### src/rtl/fetch_pc_unit_pkg.sv
// Shared definitions for the fetch stage: next-PC op encodings, reset PC and NOP word.
package cpu_defs;

  typedef enum logic [2:0] {
    NPC_SEQ = 3'd0,
    NPC_BEQ = 3'd1,
    NPC_BNE = 3'd2,
    NPC_J   = 3'd3,
    NPC_JR  = 3'd4
  } npc_op_e;

  localparam logic [31:0] RESET_PC_DEFAULT  = 32'h0000_3000;
  localparam logic [31:0] NOP_INSTR_DEFAULT = 32'h0000_0000;

  // Branch target is relative to the branch's own PC plus 4, offset in words.
  function automatic logic [31:0] branch_target(input logic [31:0] pc_d,
                                                input logic [15:0] imm16);
    return pc_d + 32'd4 + {{14{imm16[15]}}, imm16, 2'b00};
  endfunction

endpackage

### src/rtl/fetch_pc_unit_npc_calc.sv
// Combinational next-PC selection for the D-stage branch/jump controls.
module npc_calc
  import cpu_defs::*;
(
  input  logic [31:0] i_pc_F,
  input  logic [31:0] i_pc_D,
  input  logic [2:0]  i_npc_op_D,
  input  logic        i_cmp_zero,
  input  logic [15:0] i_imm16_D,
  input  logic [25:0] i_index26_D,
  input  logic [31:0] i_rs_fwd_D,
  output logic [31:0] o_next_pc,
  output logic        o_redirect
);

  logic [31:0] w_seq_pc;
  logic [31:0] w_br_pc;
  logic [31:0] w_jmp_pc;

  assign w_seq_pc = i_pc_F + 32'd4;
  assign w_br_pc  = branch_target(i_pc_D, i_imm16_D);
  assign w_jmp_pc = {i_pc_D[31:28], i_index26_D, 2'b00};

  always_comb begin
    o_next_pc  = w_seq_pc;
    o_redirect = 1'b0;
    case (i_npc_op_D)
      NPC_BEQ: begin
        if (i_cmp_zero) begin
          o_next_pc  = w_br_pc;
          o_redirect = 1'b1;
        end
      end
      NPC_BNE: begin
        if (!i_cmp_zero) begin
          o_next_pc  = w_br_pc;
          o_redirect = 1'b1;
        end
      end
      NPC_J: begin
        o_next_pc  = w_jmp_pc;
        o_redirect = 1'b1;
      end
      NPC_JR: begin
        o_next_pc  = i_rs_fwd_D;
        o_redirect = 1'b1;
      end
      default: ;
    endcase
  end

endmodule

### src/rtl/fetch_pc_unit.sv
// PC register and F/D pipeline register; delayed-branch fetch, so nothing is ever flushed.
module fetch_pc_unit
  import cpu_defs::*;
#(
  parameter logic [31:0] RESET_PC  = RESET_PC_DEFAULT,
  parameter logic [31:0] NOP_INSTR = NOP_INSTR_DEFAULT
) (
  input  logic        i_clk,
  input  logic        i_reset,
  input  logic        i_stall,
  input  logic [31:0] i_instr_F,
  input  logic [2:0]  i_npc_op_D,
  input  logic        i_cmp_zero,
  input  logic [15:0] i_imm16_D,
  input  logic [25:0] i_index26_D,
  input  logic [31:0] i_rs_fwd_D,
  output logic [31:0] o_pc_F,
  output logic [31:0] o_instr_D,
  output logic [31:0] o_pc_D,
  output logic [31:0] o_pc8_D,
  output logic        o_redirect_D
);

  logic [31:0] r_pc_F;
  logic [31:0] r_instr_D;
  logic [31:0] r_pc_D;
  logic [31:0] w_next_pc;

  npc_calc u_npc_calc (
    .i_pc_F      (r_pc_F),
    .i_pc_D      (r_pc_D),
    .i_npc_op_D  (i_npc_op_D),
    .i_cmp_zero  (i_cmp_zero),
    .i_imm16_D   (i_imm16_D),
    .i_index26_D (i_index26_D),
    .i_rs_fwd_D  (i_rs_fwd_D),
    .o_next_pc   (w_next_pc),
    .o_redirect  (o_redirect_D)
  );

  // A stalled cycle drops the redirect; it is recomputed with fresh operands next cycle.
  always_ff @(posedge i_clk or posedge i_reset) begin
    if (i_reset) begin
      r_pc_F    <= RESET_PC;
      r_instr_D <= NOP_INSTR;
      r_pc_D    <= 32'h0000_0000;
    end else if (!i_stall) begin
      r_pc_F    <= w_next_pc;
      r_instr_D <= i_instr_F;
      r_pc_D    <= r_pc_F;
    end
  end

  assign o_pc_F    = r_pc_F;
  assign o_instr_D = r_instr_D;
  assign o_pc_D    = r_pc_D;
  assign o_pc8_D   = r_pc_D + 32'd8;

endmodule

### config.mk
export PLATFORM = asap7
export DESIGN_NAME = fetch_pc_unit
export DESIGN_NICKNAME = d
export VERILOG_FILES = /design/src/rtl/fetch_pc_unit_pkg.sv /design/src/rtl/fetch_pc_unit_npc_calc.sv /design/src/rtl/fetch_pc_unit.sv
export SDC_FILE = /design/constraint.sdc
export NUM_CORES = 1
export LEC_CHECK = 0
export BUFFER_PORTS_ARGS = -buffer_cell BUFx2_ASAP7_75t_R
export CAP_MARGIN = 10
export CORE_UTILIZATION = 37
export CORNER = BC
export DETAILED_ROUTE_END_ITERATION = 10
export GPL_TIMING_DRIVEN = 0
export SETUP_SLACK_MARGIN = 40.0
export SLEW_MARGIN = 20
export SYNTH_ARGS = -nofsm -noshare
export SYNTH_HDL_FRONTEND = slang
export SYNTH_SLANG_ARGS = --single-unit
### constraint.sdc
# times in ps, capacitances in fF
create_clock -name i_clk -period 980 [get_ports i_clk]
set_input_delay 147 -clock i_clk [delete_from_list [all_inputs] [get_ports i_clk]]
set_output_delay 147 -clock i_clk [all_outputs]
set_load 5 [all_outputs]
# After elaboration in Yosys (flattened, before gate mapping)
# Cells that the tools add are included.
# word_totals
reg_bits	96
input_bits	113
# op_classes
n_eq_ne	4
n_mux	6
reduce_logical	1
addsub	4
# op_table
op	n
32-bit one-hot mux with 4 select lines	1
32-bit by 3-bit adder with 32-bit output, second input constant	2
32-bit two-way mux	2
32-bit adder	1
32-bit by 4-bit adder with 32-bit output, second input constant	1
3-bit by 2-bit == test with 1-bit output, second input constant	2
3-bit by 1-bit == test with 1-bit output, second input constant	1
3-bit == test, second input constant	1
1-bit one-hot mux with 3 select lines	1
1-bit two-way mux	2
2-bit OR reduction	1

# Depth between registers and ports, before layout
# Gate-level depths: netlist (run 1).
# depth
word_depth	4
ltp_mapped	12
depth_no_buf	11

# Modules after synthesis
# Synthesis (run 1) repeated with hierarchy kept, for this count alone.
# hier_totals
cells_unflattened	1039
hier_area_um2	129.981
# modules_own_cells
mod	seq_area_each_um2	cells_per_inst	n_inst	area_per_inst_um2
fetch_pc_unit	36.392	489	1	69.561
npc_calc	0.000	550	1	60.420

# Worst setup path before layout (run 1)
# No wires, ideal clock.
# synth_path
path_kind	register to output
start	register r_pc_D[3], in the netlist o_pc_D[3]
end	output o_pc8_D[31]
arrival_ps	342.3
t_required_ps	833.0
n_path_buf	1
slack_ps	490.7
path_stages_with_launch	10
cell_sequence	DFFASRHQNx1 BUFx3 OR5x1 OR5x1 OR4x1 OR3x1 OR4x1 OR3x1 OR4x1 XNOR2x2
# synth_via
elab_chain_cells	1
# synth_lines
element	line_no	source
start: declaration	fetch_pc_unit.sv:26	logic [31:0] r_pc_D;
start signal: assignment	fetch_pc_unit.sv:50	r_pc_D <= r_pc_F;
32-bit by 4-bit adder with 32-bit output	fetch_pc_unit.sv:57	assign o_pc8_D = r_pc_D + 32'd8;
end: declaration	fetch_pc_unit.sv:20	output logic [31:0] o_pc8_D,
# No other way between the ends.

# Worst setup path after layout (run 1)
# layout_path
start	register r_pc_D[4], in the netlist o_pc_D[4]
end	output o_pc8_D[31]
# The elaborated chain is that of the path after synthesis.

==> results.json, run 1 <==
{
  "outcome": "finished, final reports clean",
  "io_pins": 242,
  "yosysWarnings": 1,
  "cts.sinks": 96,
  "initial_core_util_pct": 37.6,
  "crit_required_ps": 833,
  "synth_xor_area_share_pct": 11.3,
  "nNetsFinal": 1497,
  "insertion_delay_ps": 52,
  "vias": 11300,
  "core_um2": 341,
  "ir_worst_vdd_mv": 0.995,
  "final_common_cell": "BUFx2",
  "startpoint_type": "flip-flop",
  "instances_no_fill": 1522,
  "place_congestion": 0.577,
  "wl_per_cell_um": 2.53,
  "numCtsBuffers": 9,
  "cts.clk_slew.worst_paths_ps": 23,
  "wl_m2_um": 1510,
  "skew_ps": 3.94,
  "synthFlopType": "DFFASRHQNx1",
  "antenna_cells": 0,
  "track_usage_pct": 10.7,
  "rows": 68,
  "seq_area_frac_synth_pct": 28.3,
  "worstMarginPinSlew_ps": 101,
  "grt_overflow": 0,
  "vias_per_cell": 7.43,
  "yosys.area_share.adder_pct": 0.522,
  "async_flop_share_pct": 100,
  "syn_inst": 1035,
  "drt-total-wl_um": 3850,
  "syn_area_um2": 128,
  "drc": 0,
  "grt_pass1_vias": 10200,
  "ant_nets": 0,
  "maxClockFrequency_ghz": 1.74,
  "rsz0062_at_grt": "false",
  "cts-resized-gates": 0,
  "hold_buffers": 0,
  "die_area_um2": 425,
  "clockRootBuffer": "BUFx4",
  "leakage_nw": 88.5,
  "synth-simple-area-share_pct": 23.0,
  "ctsLongestPathBuffers": 2,
  "drive_gt1_share_pct": 45.0,
  "dr_wl_m4_um": 349,
  "m3WireLength_um": 1750,
  "worstSetupPathType": "flip-flop to output port",
  "hold_viol_final": 0,
  "min_period_over_period_pct": 58.6,
  "synth_compound_area_share_pct": 28.4,
  "max_cap_violations": 0,
  "dp.cells": 1507,
  "synth.avg_cell_area_um2": 0.124,
  "firstDrtPassIters": 4,
  "crit_arrival_ps": 427,
  "setup_viol": 0,
  "cts_setup_buffers": 0,
  "crit_fanout": 6,
  "portBuffers": 239,
  "hp-class": "flip-flop to flip-flop",
  "ys_ff_latch": 96,
  "relSlewSlack_pct": 68.3,
  "area_growth_pct": 22.0,
  "drt-initial-drc-count": 222,
  "cp-end-kind": "output port",
  "maxSlewViolCount": 0,
  "layout_common_cells": "BUFx2, INVx1, AO21x1",
  "fin_area_um2": 157,
  "ys_types": 49,
  "grt_pass1_wl_um": 5690,
  "synth_comb_area_leader": "compound AO/OA/AOI/OAI gates",
  "grt_max_degree": 46,
  "die_width_um": 20.6,
  "post-dp-hpwl_um": 3090,
  "p_per_area_nw_per_um2": 4790,
  "dpl_cell_area_um2": 155,
  "tns_ps": 0,
  "cts_max_level": 3,
  "fin_crit_ps": 574,
  "fp.dieH_um": 20.6,
  "cts_tree": "built"
}
==> path summary, 6_finish.rpt <==
path,startpoint,endpoint,slack (ps),cells past startpoint
min in group asynchronous,i_reset,o_instr_D[13],97,2
setup reg to reg,o_pc_D[8],o_pc_F[21],619,11
setup / recovery,o_pc_D[4],o_pc8_D[31],406,9
hold / removal,o_pc_F[10],o_pc_F[10],43,1
hold reg to reg,o_pc_F[10],o_pc_F[10],43,1
max in group asynchronous,i_reset,o_pc_F[12],815,3
==> cells in the mapped netlist (4+ instances only) <==
library cell    n  area, um^2
OR2x2          26        2.27
AO22x1          8        1.05
OAI21x1        26        3.03
OA21x2         72        7.35
AO221x1        26        3.79
AO21x1        106        9.27
OR5x1           9        1.05
OA211x2        16        1.87
AOI211x1        6        1.05
AO32x1         12        1.40
INVx1         135        5.90
OA22x2          5       0.729
AND4x1         16        1.63
BUFx2          57        4.16
AND5x1          4       0.467
NAND2x1        81        7.09
XOR2x2         12        1.92
AND3x1         33        2.89
XNOR2x2        77        12.3
OR3x1          41        3.59
AOI21x1        19        2.22
AOI22x1        14        2.04
DFFASRHQNx1    96        36.4
OR4x1          13        1.33
NOR2x1         12        1.05
AND2x2         76        6.65
==> kinds of logic after synthesis <==
group | Yosys count
compound gates | 324
simple gates | 321
buf+inv | 199
flops | 96
xor+xnor | 90
fa+ha+maj | 4
other cells | 1
==> layer usage <==
metal	vias to the layer above	share of wire, %	GRT usage [%]
M6	0	0	0
M5	0	6.1	4.30
M7	-	0	0
M3	728	46	20.4
M1	4158	-	-
M4	199	9.1	3.31
M2	6221	39	24.6
==> power breakdown <==
group	internal (mW)	leakage [nW]	total [mW]	switching, mW
registers	0.159	11.5	0.185	0.0250
logic	0.218	75.8	0.478	0.260
clock network	0.0306	1.20	0.0879	0.0573
==> critical path, cell delays in order (launching register included) <==
cell	delay, ps
DFFASRHQNx1	61
OR5x1	47
OR5x1	49
OR4x1	38
OR3x1	28
OR4x1	40
OR3x1	34
OR4x1	30
XNOR2x2	21
BUFx2	19
==> through the flow <==
| step | hold slack (ps) | power [mW] | worst slack (ps) | util (%) |
|---|---|---|---|---|
| 3_3_place_gp | 41.3 | 0.665 | 463 | 45.1 |
| 3_5_place_dp | 41.4 | 0.666 | 464 | 45.3 |
| 5_1_grt | 44.4 | 0.777 | 392 | 45.9 |
| 4_1_cts | 42.3 | 0.753 | 402 | 45.9 |
| 2_1_floorplan | 38.6 | 0.571 | 491 | - |
| 6_report | 42.7 | 0.751 | 406 | 45.9 |
==> layout make-up <==
cell class                 count  area, um^2
inverter                     135        5.93
sequential                    96        36.4
buffer                        64        4.90
timing repair buffer         241        18.1
clock buffer                  10        1.09
tie                           96        4.20
clock inverter                 5       0.889
tap                          136        3.97
multi-input combinational    739        81.1
fill                        1916         184
==> registers in the layout (all words and copies together) (netlist names) <==
| name | count |
|---|---|
| o_instr_D | 32 |
| o_pc_F | 32 |
| o_pc_D | 32 |
Note: power is estimated with default switching activity, not from simulation.
==> run 2, diff against run 1 <==
- clock period: 980 -> 560 ps (I/O delays scaled with it)
==> run 2 against run 1 <==
Cell count rose by 0.39%. Setup slack worse by 350 ps. Die area is the same. Largest cell class unchanged. Non-clock buffer count up 6. Clock-buffer cell count unchanged. Clock power grew 75%. Global-route usage is the same. Register-to-register slack got worse by 420 ps. Sequential share of layout area decreased by 0.080 points. First-iteration DRC count fell by 0.45%. Wire length is 0.39% higher. Combinational power increased by 77%.
==> results.json, run 2 (synthesized netlist as in run 1, its figures left out) <==
{
  "hold_viol_final": 0,
  "initial_core_util_pct": 37.6,
  "portBuffers": 239,
  "ir_worst_vdd_mv": 1.75,
  "setup_viol": 0,
  "numCtsBuffers": 9,
  "slowest_delay_ps": 58,
  "maxSlewViolCount": 0,
  "critPathSlowestCell": "DFFASRHQNx1",
  "drt-total-wl_um": 3860,
  "nNetsFinal": 1503,
  "crit_required_ps": 476,
  "drt-initial-drc-count": 221,
  "fin_area_um2": 157,
  "timing.rr.start": "o_pc_D[8]",
  "ant_nets": 0,
  "core_um2": 341,
  "cts_tree": "built",
  "layout_common_cells": "BUFx2, INVx1, AO21x1",
  "io_pins": 242,
  "die_area_um2": 425,
  "grt_overflow": 0,
  "drive_gt1_share_pct": 45.3,
  "reg2regPathDepth": 11,
  "cp-end-kind": "output port",
  "die_width_um": 20.6,
  "crit_family": "simple AND/OR/NAND/NOR gates",
  "crit_arrival_ps": 423,
  "fp.dieH_um": 20.6,
  "vias": 11300,
  "final_common_cell": "BUFx2",
  "worstSetupPathType": "flip-flop to output port",
  "ctsLongestPathBuffers": 2,
  "rsz0062_at_grt": "false",
  "wl_per_cell_um": 2.53,
  "tns_ps": 0,
  "outcome": "finished, final reports clean",
  "crit_top_cell": "OR4x1",
  "cp-startpoint": "o_pc_D[5]",
  "drc": 0,
  "antenna_cells": 0,
  "fin_crit_ps": 507,
  "relSlewSlack_pct": 68.3,
  "crit_fanout": 5,
  "grt_max_degree": 46,
  "skew_ps": 3.82,
  "vias_per_cell": 7.41,
  "cp.depth": 9,
  "worstPathCellList": "OR5x1, OR5x2, OR4x1, OR3x1, OR4x1, OR3x1, OR4x1, XNOR2x2, BUFx2",
  "max_cap_violations": 0,
  "hp-class": "input port to asynchronous set/reset pin",
  "insertion_delay_ps": 53,
  "rows": 68,
  "leakage_nw": 88.9,
  "cts_max_level": 3,
  "fin_hold_ws_ps": 33.9,
  "p_per_area_nw_per_um2": 8400,
  "area_growth_pct": 22.4,
  "firstDrtPassIters": 4,
  "startpoint_type": "flip-flop",
  "track_usage_pct": 10.7,
  "maxClockFrequency_ghz": 1.97,
  "cts.sinks": 96,
  "grt_pass1_vias": 10200,
  "clockRootBuffer": "BUFx4",
  "min_period_over_period_pct": 90.6,
  "dpl_cell_area_um2": 155,
  "place_congestion": 0.577,
  "cts.clk_slew.worst_paths_ps": 23,
  "critical_path_buf_inv_count": 1,
  "grt_pass1_wl_um": 5690,
  "post-dp-hpwl_um": 3090,
  "worstMarginPinSlew_ps": 101
}
[run 2: cell types whose count changed in the layout (fill, tap and decap cells not counted)]
cell	change
BUFx3	+6
OR5x1	-1
OR5x2	+1
[run 2: path summary, 6_finish.rpt]
check | to | slack (ps)
min in group i_clk | o_instr_D[7] | 40
max in group asynchronous | o_pc_F[12] | 455
worst max register to register | o_pc_F[21] | 198
worst max-delay path | o_pc8_D[31] | 53
worst min-delay path | o_instr_D[13] | 34
worst min register to register | o_pc_F[6] | 43
[run 2: stage by stage]
stage               worst slack, ps  utilization [%]  power [mW]  cells
global placement                106             45.1        1.16   1505
CTS                            44.6             45.9        1.32   1522
finish                         52.8             46.1        1.32   1528
floorplan                       134                -       0.999   1130
detailed placement              107             45.3        1.17   1507
global route                   39.7             46.1        1.37   1528
[run 2: power by group]
group	leakage, nW	switching [mW]	total (mW)	internal (mW)
Clock	1.20	0.101	0.154	0.0535
Sequential	11.5	0.0419	0.321	0.279
Combinational	76.2	0.459	0.845	0.386
[run 2: timing repair]
action | CTS | global route
setup buffers | 0 | 6
endpoints found under the setup margin | 0 | 2
gates resized for setup | 0 | 1
hold buffers | 0 | 0
[run 2: final cells by class]
type	instances	area, um^2
plain buffers	64	4.90
clock buffers	10	1.09
clock inverters	5	0.889
fillers	1920	184
inverters	135	5.93
multi-input cells	739	81.2
flip-flops and latches	96	36.4
well taps	136	3.97
tie cells	96	4.20
repair buffers	247	18.6
[run 2: routing by layer]
metal  track usage (%)  wire (um)  vias up
M2                24.6       1510     6219
M1                   -          -     4170
M3                20.4       1760      726
M4                3.31        350      199
M7                   0          0        -
M5                4.30        234        2
M6                   0          1        0
[run 2: worst reg2reg max path: cells and delay by family, from the launching register on]
kind | cells | stage delay, ps
buffers and inverters | 3 | 66
and+or+nand+nor | 5 | 123
DFF | 1 | 41
AOI/OAI and AO/OA | 2 | 42
adders and majority gates | 1 | 79
